$ cat config.mk
export PLATFORM = ihp-sg13g2
export DESIGN_NAME = reg_file_wb_8x8
export DESIGN_NICKNAME = d
export VERILOG_FILES = /design/src/rtl/reg_file_wb_8x8_pkg.sv /design/src/rtl/reg_wb_buffer.sv /design/src/rtl/reg_file_wb_8x8.sv
export SDC_FILE = /design/constraint.sdc
export NUM_CORES = 1
export LEC_CHECK = 0
export ABC_CLOCK_PERIOD_IN_PS = 1500
export BUFFER_PORTS_ARGS = -buffer_cell sg13g2_buf_2
export CORE_ASPECT_RATIO = 1.25
export CORE_MARGIN = 35
export CORE_UTILIZATION = 30
export CTS_CLUSTER_SIZE = 8
export DETAILED_ROUTE_END_ITERATION = 7
export RECOVER_POWER = 25
export SYNTH_ARGS = -nofsm -noshare
export SYNTH_HDL_FRONTEND = slang
export SYNTH_SLANG_ARGS = --single-unit
$ cat constraint.sdc
create_clock -name CLK -period 1.5 [get_ports CLK]
set_clock_uncertainty 0.2 [all_clocks]
set_input_delay 0.15 -clock CLK [delete_from_list [all_inputs] [get_ports CLK]]
set_output_delay 0.15 -clock CLK [all_outputs]
set_load 0.02 [all_outputs]
$ cat src/rtl/reg_file_wb_8x8_pkg.sv
// Shared widths and address type for the register file and the ALU unit wrappers.
package reg_file_wb_8x8_pkg;

    localparam int DATA_W = 8;
    localparam int DEPTH  = 8;
    localparam int ADDR_W = 3;

    typedef logic [ADDR_W-1:0] reg_addr_t;
    typedef logic [DATA_W-1:0] reg_data_t;

endpackage

$ cat src/rtl/reg_wb_buffer.sv
// One-entry write-back buffer: captures the incoming result and flags read
// ports whose address matches the buffered destination.
module reg_wb_buffer
    import reg_file_wb_8x8_pkg::*;
(
    input  logic      clk,
    input  logic      rst_n,
    input  reg_data_t in_data,
    input  reg_addr_t in_addr,
    input  logic      write,
    input  reg_addr_t rd1_addr,
    input  reg_addr_t rd2_addr,
    output logic      wb_valid,
    output reg_data_t wb_data,
    output reg_addr_t wb_addr,
    output logic      hit1,
    output logic      hit2
);

    // Capture every accepted write; an idle edge drains the entry.
    always_ff @(posedge clk) begin
        if (!rst_n) begin
            wb_valid <= 1'b0;
            wb_data  <= '0;
            wb_addr  <= '0;
        end else begin
            wb_valid <= write;
            if (write) begin
                wb_data <= in_data;
                wb_addr <= in_addr;
            end
        end
    end

    // Bypass compare, one per read port.
    always_comb begin
        hit1 = wb_valid && (rd1_addr == wb_addr);
        hit2 = wb_valid && (rd2_addr == wb_addr);
    end

endmodule

$ cat src/rtl/reg_file_wb_8x8.sv
// 8x8 register file with a one-stage write-back buffer and bypassed reads.
// A write accepted at one edge is readable during the following cycle and
// lands in the array one edge later. ZERO tracks the last accepted result.
module reg_file_wb_8x8
    import reg_file_wb_8x8_pkg::*;
(
    input  logic              CLK,
    input  logic              RESET,
    input  logic [DATA_W-1:0] IN,
    input  logic [ADDR_W-1:0] INADDRESS,
    input  logic              WRITE,
    input  logic [ADDR_W-1:0] OUT1ADDRESS,
    input  logic [ADDR_W-1:0] OUT2ADDRESS,
    output logic [DATA_W-1:0] OUT1,
    output logic [DATA_W-1:0] OUT2,
    output logic              ZERO,
    output logic              WB_PENDING
);

    reg_data_t regs [DEPTH];
    logic      wb_valid;
    reg_data_t wb_data;
    reg_addr_t wb_addr;
    logic      hit1;
    logic      hit2;

    reg_wb_buffer u_wb (
        .clk      (CLK),
        .rst_n    (RESET),
        .in_data  (IN),
        .in_addr  (INADDRESS),
        .write    (WRITE),
        .rd1_addr (OUT1ADDRESS),
        .rd2_addr (OUT2ADDRESS),
        .wb_valid (wb_valid),
        .wb_data  (wb_data),
        .wb_addr  (wb_addr),
        .hit1     (hit1),
        .hit2     (hit2)
    );

    // Commit the buffered entry; reset clears the array and drops the entry.
    always_ff @(posedge CLK) begin
        if (!RESET) begin
            for (int i = 0; i < DEPTH; i++) begin
                regs[i] <= '0;
            end
        end else if (wb_valid) begin
            regs[wb_addr] <= wb_data;
        end
    end

    // ZERO follows accepted writes only and holds across idle edges.
    always_ff @(posedge CLK) begin
        if (!RESET) begin
            ZERO <= 1'b0;
        end else if (WRITE) begin
            ZERO <= (IN == '0);
        end
    end

    // Read ports prefer the buffered value over the array.
    always_comb begin
        OUT1       = hit1 ? wb_data : regs[OUT1ADDRESS];
        OUT2       = hit2 ? wb_data : regs[OUT2ADDRESS];
        WB_PENDING = wb_valid;
    end

endmodule

; ---- After elaboration in Yosys (flattened, before gate mapping)
; Memory sizes are Yosys's and may differ from the RTL's.
; Index checks and enable logic that the tools add are counted.
[word_totals]
ff_bits = 13
latch_bits = 0
mem_bits_rw = 64
rom_bits = 0
n_memories = 1
[memory_table]
columns = memory, depth, word_bits, read_ports, rd_ports_with_merged_regs, wr, line_no
row1 = regs, 8, 8, 2, 0, 8, reg_file_wb_8x8.sv:20  ; reg_data_t regs [DEPTH];
[op_classes]
add_sub_neg = 0
multipliers = 0
div = 0
n_lt_le_gt_ge = 0
eq_ne = 2
shifts = 0
muxes = 9
n_bitwise = 0
n_reduce_logical = 4
[ops]
columns = op, n
row1 = 8-bit 2-to-1 mux, 3
row2 = 8-bit zero test, 1
row3 = 8-bit OR reduction, 1
row4 = 3-bit == test, 2
row5 = 1-bit 2-to-1 mux, 5
row6 = 3-bit 2-to-1 mux, 1
row7 = 1-bit logical AND, 2

; ---- Longest topological paths before layout
; Gate-level depths: netlist of run 1.
[depth]
depth_word = 5
depth_mapped = 5
mapped_depth_nobuf = 3

; ---- Hierarchy
; From an unflattened synthesis of run 1, not the netlist that was laid out.
[hier_totals]
cells_unflattened = 393
area_unflattened_um2 = 8705.5
[modules_own_cells]
columns = mod, instances, cells_per_inst, area_each_um2
row1 = reg_file_wb_8x8, 1, 347, 7629.6
row2 = reg_wb_buffer, 1, 46, 1075.9

; ---- Worst setup path before layout of run 1
; Ideal clock, no wire load.
[synth_timing]
kind = input-to-output
startpoint = in OUT1ADDRESS[2]
endpoint = out OUT1[1]
arrival_ns = 0.817
setup_slack_ns = 0.333
cell_stages = 5
path_cell_list = buf_8 > buf_8 > mux4_1 > mux2_1 > mux2_1
[synth_between]
elab_chain_len = 3
word_cells_on_any_way = 4
classes_between = 1 x eq/ne / 1 x mux / 1 x reduce/logical / 1 x memory
[synth_lines]
columns = item, line_no
row1 = from (decl), reg_file_wb_8x8.sv:12  ; input logic [ADDR_W-1:0] OUT1ADDRESS,
row2 = "parallel branches: the longest is 2 deep, another holds memory read 8 x 8 bit", -
row3 = 8-bit 2-to-1 mux *, reg_file_wb_8x8.sv:64  ; OUT1 = hit1 ? wb_data : regs[OUT1ADDRESS];
row4 = to (decl), reg_file_wb_8x8.sv:14  ; output logic [DATA_W-1:0] OUT1,
; Mark *: on every way between the ends.

; ---- Worst setup path in the final report of run 1
[layout_timing]
startpoint = reg u_wb.wb_addr[0]
endpoint = out OUT2[7]
[layout_between]
elab_chain_len = 3
[layout_lines]
columns = item, line_no
row1 = from (decl), reg_wb_buffer.sv:15  ; output reg_addr_t wb_addr,
row2 = from (signal assigned), reg_wb_buffer.sv:30  ; wb_addr <= in_addr;
row3 = 3-bit == test, reg_wb_buffer.sv:38  ; hit2 = wb_valid && (rd2_addr == wb_addr);
row4 = 1-bit logical AND, reg_wb_buffer.sv:38
row5 = 8-bit 2-to-1 mux, reg_file_wb_8x8.sv:65  ; OUT2 = hit2 ? wb_data : regs[OUT2ADDRESS];
row6 = to (decl), reg_file_wb_8x8.sv:15  ; output logic [DATA_W-1:0] OUT2,
; No other way between the ends.

==> results of run 1 <==
[area by class of cell]
cell class / count / area (sq um) / area share, %
inverter: 1 / 5.44 / 0.0509
timing repair buffer: 120 / 1490 / 13.9
sequential: 77 / 3780 / 35.3
multi-input combinational: 252 / 4110 / 38.4
tie: 77 / 559 / 5.22
clock inverter: 3 / 16.3 / 0.153
clock buffer: 17 / 749 / 7.00
[what timing repair did]
action | CTS | global route
endpoints found under the setup margin | 16 | 21
gates resized for setup | 30 | 3
hold endpoints to repair | 13 | 0
pin swaps | 2 | 2
setup buffers | 3 | 1
hold buffers | 21 | 0
[placed cells by master (no fill, tap or decap)]
cell type,instances
nand3_1,2
buf_2,26
buf_4,5
nand4_1,2
buf_8,22
dfrbpq_2,3
tiehi,77
nor2_1,6
nand3b_1,1
mux2_1,96
mux4_1,32
and2_1,65
buf_16,16
nor3_2,1
nand2b_1,14
or3_1,1
nor4_1,2
dlygate4sd3_1,21
nand2_1,12
xnor2_1,6
a21oi_1,12
buf_1,47
dfrbpq_1,74
inv_1,4
[critical path: cells and delay by family, from the launching register on]
| family | cells | cell delay (ns) |
|---|---|---|
| buffers and inverters | 2 | 0.24 |
| DFF | 1 | 0.20 |
| and+or+nand+nor | 1 | 0.19 |
| muxes | 1 | 0.16 |
| xor gates and xnor gates | 1 | 0.09 |
[cells by family after synthesis]
group	Yosys count	synth area share, %
AOI/OAI and AO/OA	12	1.29
muxes	128	35.2
other	1	0.0862
and+or+nand+nor	106	11.3
xor gates and xnor gates	6	1.03
buffers and inverters	43	6.36
DFF	77	44.8
[Yosys cell counts]
cell type and n:
buf_2 5, nand4_1 2, a21oi_1 12, nand2b_1 14
buf_8 7, mux2_1 96, nor3_2 1, nand2_1 12
mux4_1 32, or3_1 1, dfrbpq_1 77, and2_1 65
nand3_1 2, buf_1 16, xnor2_1 6, nor2_1 6
inv_1 1, nor4_1 2, nand3b_1 1, tiehi 1
buf_4 14
[flip-flops by register name, summed over array words and instances, names as in the netlist]
signal / flops
u_wb.wb_data: 8
u_wb.wb_valid: 1
ZERO: 1
u_wb.wb_addr: 3
regs: 64
[routing by layer]
layer	track usage, %	routed length [um]	vias to the layer above
Metal2	10.6	8910	1477
Metal3	6.30	7380	97
Metal1	-	-	1692
Metal5	0	0	-
Metal4	0.459	1090	0
[worst max path at each step]
| stage | from | endpoint | slack, ns | depth (start not counted) |
|---|---|---|---|---|
| after floorplan | OUT1ADDRESS[2] | OUT1[1] | 0.33 | 5 |
| after global placement | OUT1ADDRESS[0] | OUT1[4] | 0.08 | 7 |
| after detailed placement | OUT1ADDRESS[0] | OUT1[4] | 0.08 | 7 |
| after CTS | u_wb.wb_addr[2]$_SDFFE_PN0P_ | OUT2[3] | -0.07 | 5 |
| after global routing | u_wb.wb_addr[0]$_SDFFE_PN0P_ | OUT2[5] | -0.12 | 5 |
| final | u_wb.wb_addr[0]$_SDFFE_PN0P_ | OUT2[7] | -0.03 | 5 |
[power breakdown]
| part | internal, mW | switching, mW | total, mW |
|---|---|---|---|
| registers | 2.81 | 0.0186 | 2.83 |
| clock network | 1.60 | 0.678 | 2.28 |
| logic | 0.210 | 0.156 | 0.366 |
| total | 4.62 | 0.852 | 5.47 |
[metrics by stage]
| stage | std cells | hold WS [ns] | setup slack, ns | total power, mW | cell area (sq um) |
|---|---|---|---|---|---|
| floorplan | 449 | 0.0521 | 0.333 | 3.10 | 8970 |
| global placement | 502 | 0.0938 | 0.0753 | 3.17 | 9300 |
| detailed placement | 502 | 0.102 | 0.0816 | 3.17 | 9300 |
| CTS | 546 | 0.0806 | -0.0739 | 5.51 | 10700 |
| global route | 547 | 0.0965 | -0.121 | 5.63 | 10700 |
| finish | 547 | 0.0991 | -0.0334 | 5.47 | 10700 |
==> impl_metrics.csv, run 1 <==
group,metric,value,unit
outcome,status,"finished with violations",
outcome,violations,"fanout limit, setup timing",
cells_and_area,diodes,0,
route,antenna_left,0,
clocking,clk_pin_slew,0.03,ns
floorplanning,die_x,220,um
worst_setup_path,crit_fanout,4,
worst_setup_path,slowest_stage,"dfrbpq_2",
pwr,p_per_area,511,nW/um^2
yosys,yosysSeqAreaShare,44.8,%
timing,fin_ws,-0.0334,ns
timing,hold_viol,0,
floorplanning,tap_cells,0,
clocking,cts.sinks,77,
yosys,syn_inst,373,
worst_setup_path,critPathMaxStageDelay,0.20,ns
route,viasPerCell,5.97,
floorplanning,initial_core_util,31.0,%
yosys,synthDistinctLibCells,21,
cells_and_area,finish.net_count,566,
timing,setup_tns,-0.293,ns
clocking,cts_buffers,17,
floorplanning,die_height,257,um
timing,period_minus_slack,1.53,ns
floorplanning,die-area,56600,sq um
worst_hold_path,hold_class,"primary input to flip-flop",
yosys,yosys.area.top_type,"dfrbpq_1",
timing,slew_headroom,90.8,%
timing,worstMarginPinSlew,0.229,ns
global_routing,grt_pass1_wl,26.2,mm
floorplanning,ios,38,
cells_and_area,finalCoreUtilization,39.4,%
timing,drv_fanout,1,
worst_setup_path,worst_setup_path_end_kind,"primary output",
cells_and_area,fillers,1625,
clocking,worstSkewPairLatency,0.29,ns
worst_setup_path,r2r_slack,0.07,ns
cells_and_area,drive_above_1_share,13.3,%
worst_setup_path,cp-start-kind,"flip-flop",
global_routing,antenna_found_initial,0,
worst_setup_path,cp.arrival,1.18,ns
timing,drv_slew,0,
worst_setup_path,rr_startpoint,"u_wb.wb_addr[1]$_SDFFE_PN0P_",
yosys,netlist_area,8420,sq um
clocking,cts_tree,"built",
yosys,ys_warn_count,1,
worst_setup_path,crit_path_cell_trace,"xnor2_1, nand4_1, buf_4, mux2_1, buf_8",
route,wl_per_cell,31.8,um
route,wl,17.4,mm
global_routing,overflow,0,
clocking,clockBufferDepth,2,
yosys,synth.area.top_cells,"dfrbpq_1 45%, mux2_1 21%, mux4_1 14%",
worst_setup_path,reg2regPathDepth,5,
yosys,yosysTopAreaCellShare,44.8,%
pwr,vdd_drop_max,0.00638,V
timing,period_share,102,%
timing,rsz0062_at_grt,"true",
placement,portBuffers,37,
yosys,syn_area_per_cell,22.6,sq um
clocking,root_buffer,"buf_8",
placement,dp_hpwl,13.1,mm
worst_setup_path,timing.rr.end,"regs[1][4]$_SDFFCE_PN0P_",
route,vias,3266,
job,maxCapViolCount,0,
timing,fmaxAchievable,0.652,GHz
global_routing,grt_pass1_vias,3480,
global_routing,grt_max_degree,17,
global_routing,grt_use_total,4.21,%
yosys,synth_seq_cells,77,
route,drtIter0Drc,150,
cells_and_area,areaGrowthSynthToFinish,27.1,%
worst_hold_path,hp-start,"RESET",
worst_setup_path,cp.required,1.15,ns
pwr,p_leak,1110,nW
clocking,ctsHtreeMaxLevel,4,
worst_hold_path,holdPathEnd,"regs[7][6]$_SDFFCE_PN0P_",
worst_setup_path,worstSetupPathType,"flip-flop to primary output",
floorplanning,core,27200,sq um
worst_hold_path,worstHoldPathCells,4,
floorplanning,rows,48,
timing,setup_viol,16,
route,dr.pass1.iters,4,
route,drc,0,
placement,gp_congestion,0.501,
Power figures use the tool's default switching activity.
==> run 2, diff against run 1 <==
--- a/config.mk
+++ b/config.mk
@@ -8,7 +8,7 @@
 export ABC_CLOCK_PERIOD_IN_PS = 1500
 export BUFFER_PORTS_ARGS = -buffer_cell sg13g2_buf_2
 export CORE_ASPECT_RATIO = 1.25
-export CORE_MARGIN = 35
+export CORE_MARGIN = 18
 export CORE_UTILIZATION = 30
 export CTS_CLUSTER_SIZE = 8
 export DETAILED_ROUTE_END_ITERATION = 7
==> run 2 against run 1 <==
Effect of this change:
- the run still ends with fanout limit, setup timing unresolved
- highest routed layer unchanged
- core utilization decreased by 1.1 points
- global-route usage grew 1.3 points
- register-to-register slack about the same
- total power is essentially flat
==> impl_metrics.csv, run 2 (synthesis results as in run 1) <==
group,metric,value,unit
clocking,clockBufferDepth,2,
worst_setup_path,worstSetupPathType,"flip-flop to primary output",
worst_setup_path,reg2regPathDepth,5,
cells_and_area,finish.net_count,564,
worst_hold_path,hp-start,"ZERO$_SDFFE_PN0P_",
timing,fmaxAchievable,0.650,GHz
cells_and_area,drive_above_1_share,12.5,%
placement,gp_congestion,0.497,
worst_setup_path,cp.arrival,1.19,ns
clocking,cts_buffers,17,
global_routing,grt_pass1_vias,3387,
route,metal3_length,6.47,mm
timing,period_minus_slack,1.54,ns
route,dr.pass1.iters,4,
route,wl_per_cell,30.5,um
worst_setup_path,r2r_slack,0.08,ns
timing,holdWs,0.132,ns
route,wl,16.6,mm
clocking,cts.sinks,77,
pwr,p_leak,1140,nW
worst_hold_path,worstHoldPathCells,2,
route,drc,0,
placement,place_inst,498,
timing,rsz0062_at_grt,"true",
floorplanning,die_height,223,um
placement,portBuffers,37,
floorplanning,core,27600,sq um
cells_and_area,mostFrequentLayoutCell,"mux2_1",
global_routing,overflow,0,
floorplanning,die_x,186,um
outcome,status,"finished with violations",
timing,setup_viol,10,
pwr,vdd_drop_max,0.00886,V
global_routing,grt_max_degree,17,
global_routing,grt_use_total,5.54,%
floorplanning,die-area,41500,sq um
timing,drv_fanout,1,
clocking,cts_tree,"built",
route,wl_metal4,211,um
route,vias,3193,
job,maxCapViolCount,0,
worst_setup_path,crit_fanout,5,
clocking,root_buffer,"buf_8",
global_routing,antenna_found_initial,0,
outcome,violations,"fanout limit, setup timing",
route,antenna_left,0,
floorplanning,initial_core_util,30.5,%
worst_hold_path,hold_class,"flip-flop to flip-flop",
timing,slew_headroom,90.2,%
cells_and_area,top_register,"regs",
cells_and_area,fin_cells,545,
placement,dp_hpwl,12.5,mm
cells_and_area,areaGrowthSynthToFinish,25.7,%
worst_setup_path,timing.rr.end,"regs[0][7]$_SDFFCE_PN0P_",
route,wl_metal2,9.93,mm
worst_setup_path,slowest_stage,"dfrbpq_2",
pwr,p_per_area,517,nW/um^2
timing,setup_tns,-0.207,ns
worst_setup_path,crit_path_cell_trace,"xnor2_1, nand4_1, buf_4, mux2_1, buf_2",
cells_and_area,final-seq-area,3780,sq um
worst_setup_path,cp-start-kind,"flip-flop",
timing,period_share,103,%
clocking,clk_pin_slew,0.03,ns
cells_and_area,diodes,0,
cells_and_area,largest_reg_flops,64,
worst_hold_path,holdPathEnd,"ZERO$_SDFFE_PN0P_",
clocking,ctsHtreeMaxLevel,4,
worst_setup_path,critPathMaxStageDelay,0.20,ns
timing,drv_slew,0,
floorplanning,tap_cells,0,
cells_and_area,finalCoreUtilization,38.3,%
pwr,finalPower,5.47,mW
cells_and_area,fillers,1681,
worst_setup_path,crit_path_start,"u_wb.wb_addr[2]$_SDFFE_PN0P_",
floorplanning,ios,38,
cells_and_area,top_regs,"regs x64, u_wb.wb_data x8, u_wb.wb_addr x3",
route,viasPerCell,5.86,
clocking,worstSkewPairLatency,0.30,ns
timing,worstMarginPinSlew,0.246,ns
timing,fin_ws,-0.0377,ns
cells_and_area,final_cell_mix,"96 x mux2_1, 77 x tiehi, 74 x dfrbpq_1",
worst_setup_path,cp.required,1.15,ns
cells_and_area,multi_input_area,4100,sq um
timing,hold_viol,0,
floorplanning,rows,49,
global_routing,grt_pass1_wl,25.1,mm
worst_setup_path,worst_setup_path_end_kind,"primary output",
worst_setup_path,rr_startpoint,"u_wb.wb_addr[1]$_SDFFE_PN0P_",
route,drtIter0Drc,139,
==> run 2: report_power, final <==
part           total, mW  switching [mW]  internal, mW
clock network       2.28           0.676          1.60
logic              0.365           0.153         0.212
registers           2.83          0.0193          2.81
total               5.47           0.848          4.62
==> run 2: per-layer routing <==
layer / global-route usage (%) / share of wire (%) / vias to the layer above
Metal5: 0 / 0 / -
Metal4: 0 / 1.3 / 0
Metal3: 7.82 / 39 / 41
Metal2: 15.0 / 60 / 1472
Metal1: - / - / 1680
==> run 2: worst max-delay path by stage <==
stage          slack [ns]       to  depth (start not counted)
2_1_floorplan        0.33  OUT1[1]                          5
3_3_place_gp         0.09  OUT1[6]                          6
3_5_place_dp         0.11  OUT1[4]                          6
4_1_cts             -0.08  OUT2[6]                          5
5_1_grt             -0.11  OUT2[6]                          5
6_report            -0.04  OUT2[6]                          5
==> run 2: cell type report <==
cell class | count | area share, %
sequential | 77 | 35.7
tie | 77 | 5.28
timing repair buffer | 118 | 13.0
inverter | 1 | 0.0514
multi-input combinational | 252 | 38.7
clock buffer | 17 | 7.08
clock inverter | 3 | 0.154
==> run 2: repair_timing <==
| item | 4_1_cts | 5_1_grt |
|---|---|---|
| endpoints found under the setup margin | 16 | 19 |
| setup buffers | 2 | 1 |
| pin swaps | 2 | 0 |
| endpoints found under the hold margin | 13 | 0 |
| cloned | 0 | 0 |
| hold buffers | 24 | 0 |
| gates resized for setup | 13 | 2 |
==> run 2: worst max-delay path, delay by kind of cell (launching register included) <==
kind	cells	cell delay, ns
flip-flops	1	0.20
buffers and inverters	2	0.25
multiplexers	1	0.15
AND/OR/NAND/NOR	1	0.18
XOR/XNOR	1	0.10
==> run 2: per-stage QoR <==
| step | instance area [sq um] | setup slack, ns |
|---|---|---|
| 2_1_floorplan | 8970 | 0.333 |
| 3_3_place_gp | 9300 | 0.0937 |
| 3_5_place_dp | 9300 | 0.109 |
| 5_1_grt | 10600 | -0.113 |
| 6_report | 10600 | -0.0377 |
| 4_1_cts | 10600 | -0.0770 |
==> run 3, diff against run 2 <==
--- a/config.mk
+++ b/config.mk
@@ -5,14 +5,16 @@
 export SDC_FILE = /design/constraint.sdc
 export NUM_CORES = 1
 export LEC_CHECK = 0
-export ABC_CLOCK_PERIOD_IN_PS = 1500
+export ABC_CLOCK_PERIOD_IN_PS = 1300
 export BUFFER_PORTS_ARGS = -buffer_cell sg13g2_buf_2
 export CORE_ASPECT_RATIO = 1.25
 export CORE_MARGIN = 18
 export CORE_UTILIZATION = 30
 export CTS_CLUSTER_SIZE = 8
 export DETAILED_ROUTE_END_ITERATION = 7
+export PLACE_DENSITY_LB_ADDON = 0.2
 export RECOVER_POWER = 25
+export SLEW_MARGIN = 20
 export SYNTH_ARGS = -nofsm -noshare
 export SYNTH_HDL_FRONTEND = slang
 export SYNTH_SLANG_ARGS = --single-unit
==> constraint.sdc (replaced) <==
create_clock -name CLK -period 1.3 [get_ports CLK]
set_clock_uncertainty 0.2 [all_clocks]
set_input_delay 0.13 -clock CLK [delete_from_list [all_inputs] [get_ports CLK]]
set_output_delay 0.13 -clock CLK [all_outputs]
set_load 0.02 [all_outputs]
==> run 3 against run 2 <==
Effect of this change:
- clock power is 16% higher
- flip-flop and latch count stayed put
- critical path depth stayed put
- total power is 16% higher
- wire length is 2.5% higher
- non-clock buffer count is 15 higher
- final cell count is 2.8% higher
- core utilization is 1.9 points higher
- the run still ends with fanout limit, setup timing unresolved
- first-iteration DRC count is 25% lower
==> impl_metrics.csv, run 3 (synthesis results as in run 1) <==
group,metric,value,unit
pwr,p_clk_share,41.4,%
worst_hold_path,worstHoldPathCells,4,
clocking,clk_pin_slew,0.03,ns
global_routing,grt_pass1_wl,25.6,mm
timing,hold_viol,0,
global_routing,grt_pass1_vias,3474,
route,drc,0,
pwr,swShare,15.6,%
placement,dp_hpwl,13.1,mm
cells_and_area,finish.net_count,579,
pwr,p_sw,0.992,mW
route,wl_metal4,104,um
floorplanning,rows,49,
cells_and_area,top_register,"regs",
pwr,finalPower,6.36,mW
route,dr.pass1.iters,4,
cells_and_area,areaGrowthSynthToFinish,31.8,%
floorplanning,ios,38,
timing,worstMarginPinSlew,0.205,ns
placement,dp_slack,-0.0807,ns
pwr,power.internal,5.37,mW
worst_hold_path,holdPathEnd,"regs[0][1]$_SDFFCE_PN0P_",
timing,rsz0062_at_grt,"true",
outcome,violations,"fanout limit, setup timing",
clocking,cts.sinks,77,
floorplanning,initial_core_util,30.5,%
route,wl,17.0,mm
cells_and_area,diodes,0,
worst_setup_path,crit_fanout,3,
timing,fin_ws,-0.239,ns
floorplanning,tap_cells,0,
timing,setup_viol,26,
worst_setup_path,crit_path_cell_trace,"xnor2_1, nand4_1, buf_2, mux2_2, buf_8",
global_routing,antenna_found_initial,0,
route,wl_metal2,9.77,mm
worst_hold_path,hold_class,"primary input to flip-flop",
worst_setup_path,worst_setup_path_end_kind,"primary output",
cells_and_area,drive_above_1_share,19.1,%
cells_and_area,mostFrequentLayoutCell,"mux2_1",
timing,slew_headroom,91.8,%
worst_setup_path,critPathMaxStageDelay,0.20,ns
worst_setup_path,rr_startpoint,"u_wb.wb_addr[1]$_SDFFE_PN0P_",
floorplanning,die_x,186,um
outcome,status,"finished with violations",
floorplanning,core,27600,sq um
clocking,root_buffer,"buf_8",
placement,gp_congestion,0.491,
cells_and_area,top_regs,"regs x64, u_wb.wb_data x8, u_wb.wb_addr x3",
route,wl_per_cell,30.4,um
worst_setup_path,crit_path_start,"u_wb.wb_addr[1]$_SDFFE_PN0P_",
global_routing,grt_use_total,5.69,%
worst_setup_path,cp-start-kind,"flip-flop",
route,antenna_left,0,
worst_hold_path,hp-start,"RESET",
worst_setup_path,worstSetupPathType,"flip-flop to primary output",
placement,place_inst,511,
timing,period_share,118,%
worst_setup_path,r2r_slack,-0.01,ns
worst_setup_path,reg2regPathDepth,7,
route,viasPerCell,5.62,
timing,drv_slew,0,
global_routing,overflow,0,
pwr,vdd_drop_max,0.00794,V
worst_setup_path,slowest_stage,"dfrbpq_2",
route,drtIter0Drc,104,
clocking,cts_tree,"built",
clocking,cts_buffers,17,
floorplanning,die-area,41500,sq um
pwr,p_comb_share,7.1,%
pwr,power_frac_seq,51.4,%
placement,portBuffers,37,
route,vias,3149,
pwr,p_leak,1120,nW
worst_setup_path,timing.rr.end,"regs[7][1]$_SDFFCE_PN0P_",
worst_setup_path,cp.arrival,1.21,ns
route,metal3_length,7.14,mm
floorplanning,die_height,223,um
worst_setup_path,cp.required,0.97,ns
cells_and_area,final_cell_mix,"92 x mux2_1, 77 x tiehi, 74 x dfrbpq_1",
clocking,worstSkewPairLatency,0.30,ns
timing,period_minus_slack,1.54,ns
timing,drv_fanout,1,
cells_and_area,fin_cells,560,
timing,holdWs,0.0800,ns
job,maxCapViolCount,0,
timing,setup_tns,-3.45,ns
cells_and_area,largest_reg_flops,64,
clocking,clockBufferDepth,2,
pwr,p_per_area,573,nW/um^2
global_routing,grt_max_degree,17,
clocking,ctsHtreeMaxLevel,4,
timing,fmaxAchievable,0.650,GHz
## run 3: cell types whose count changed in the layout (fill, tap and decap cells not counted)
cell,before,now
buf_8,15,30
buf_1,46,34
buf_2,32,40
nor2_1,6,1
nor2_2,0,5
mux2_1,96,92
mux2_2,0,4
buf_16,16,19
buf_4,2,5
dlygate4sd3_1,24,22
nor3_1,1,0
nor3_2,0,1
## run 3: worst max-delay path by stage
stage	to	slack (ns)	depth (start not counted)
after floorplan	OUT1[1]	0.17	5
after global placement	OUT2[4]	-0.07	6
after detailed placement	OUT2[4]	-0.08	6
after CTS	OUT2[4]	-0.27	5
after global routing	OUT2[4]	-0.31	5
final	OUT2[7]	-0.24	5
## run 3: cell type report
type	count	area (sq um)
Sequential cell	77	3780
Timing Repair Buffer	133	1860
Tie cell	77	559
Fill cell	1663	16500
Clock inverter	3	16.3
Multi-Input combinational cell	252	4130
Clock buffer	17	749
Inverter	1	5.44
## run 3: power groups by stage
stage / logic, mW / registers, mW / clock network [mW]
2_1_floorplan: 0.297 / 3.28 / 0
3_3_place_gp: 0.395 / 3.30 / 0
3_5_place_dp: 0.396 / 3.30 / 0
4_1_cts: 0.449 / 3.27 / 2.69
5_1_grt: 0.486 / 3.27 / 2.80
6_report: 0.453 / 3.27 / 2.64
## run 3: layer usage
layer   track usage, %  part of all wire [%]  vias to the layer above
Metal4               0                  0.61                        2
Metal2            14.5                    57                     1406
Metal3            8.78                    42                       27
Metal5               0                  0.10                        -
Metal1               -                     -                     1714
## run 3: repair_timing
| item | 4_1_cts | 5_1_grt |
|---|---|---|
| pin swaps | 3 | 5 |
| gates resized for setup | 28 | 27 |
| setup endpoints to repair | 33 | 61 |
| endpoints found under the hold margin | 13 | 0 |
| setup buffers | 5 | 3 |
| gates cloned | 0 | 0 |
| hold buffers | 22 | 0 |
## run 3: stage by stage
step / area [sq um] / utilization (%)
floorplan: 8970 / -
global placement: 9580 / 34.6
detailed placement: 9580 / 34.6
CTS: 11000 / 39.6
global route: 11100 / 40.2
finish: 11100 / 40.2
## run 3: worst max-delay path: cells and delay by family, from the launching register on
family	cells	cell delay (ns)
multiplexers	1	0.18
AND/OR/NAND/NOR	1	0.18
XOR/XNOR	1	0.09
buffers and inverters	2	0.25
flip-flops	1	0.20
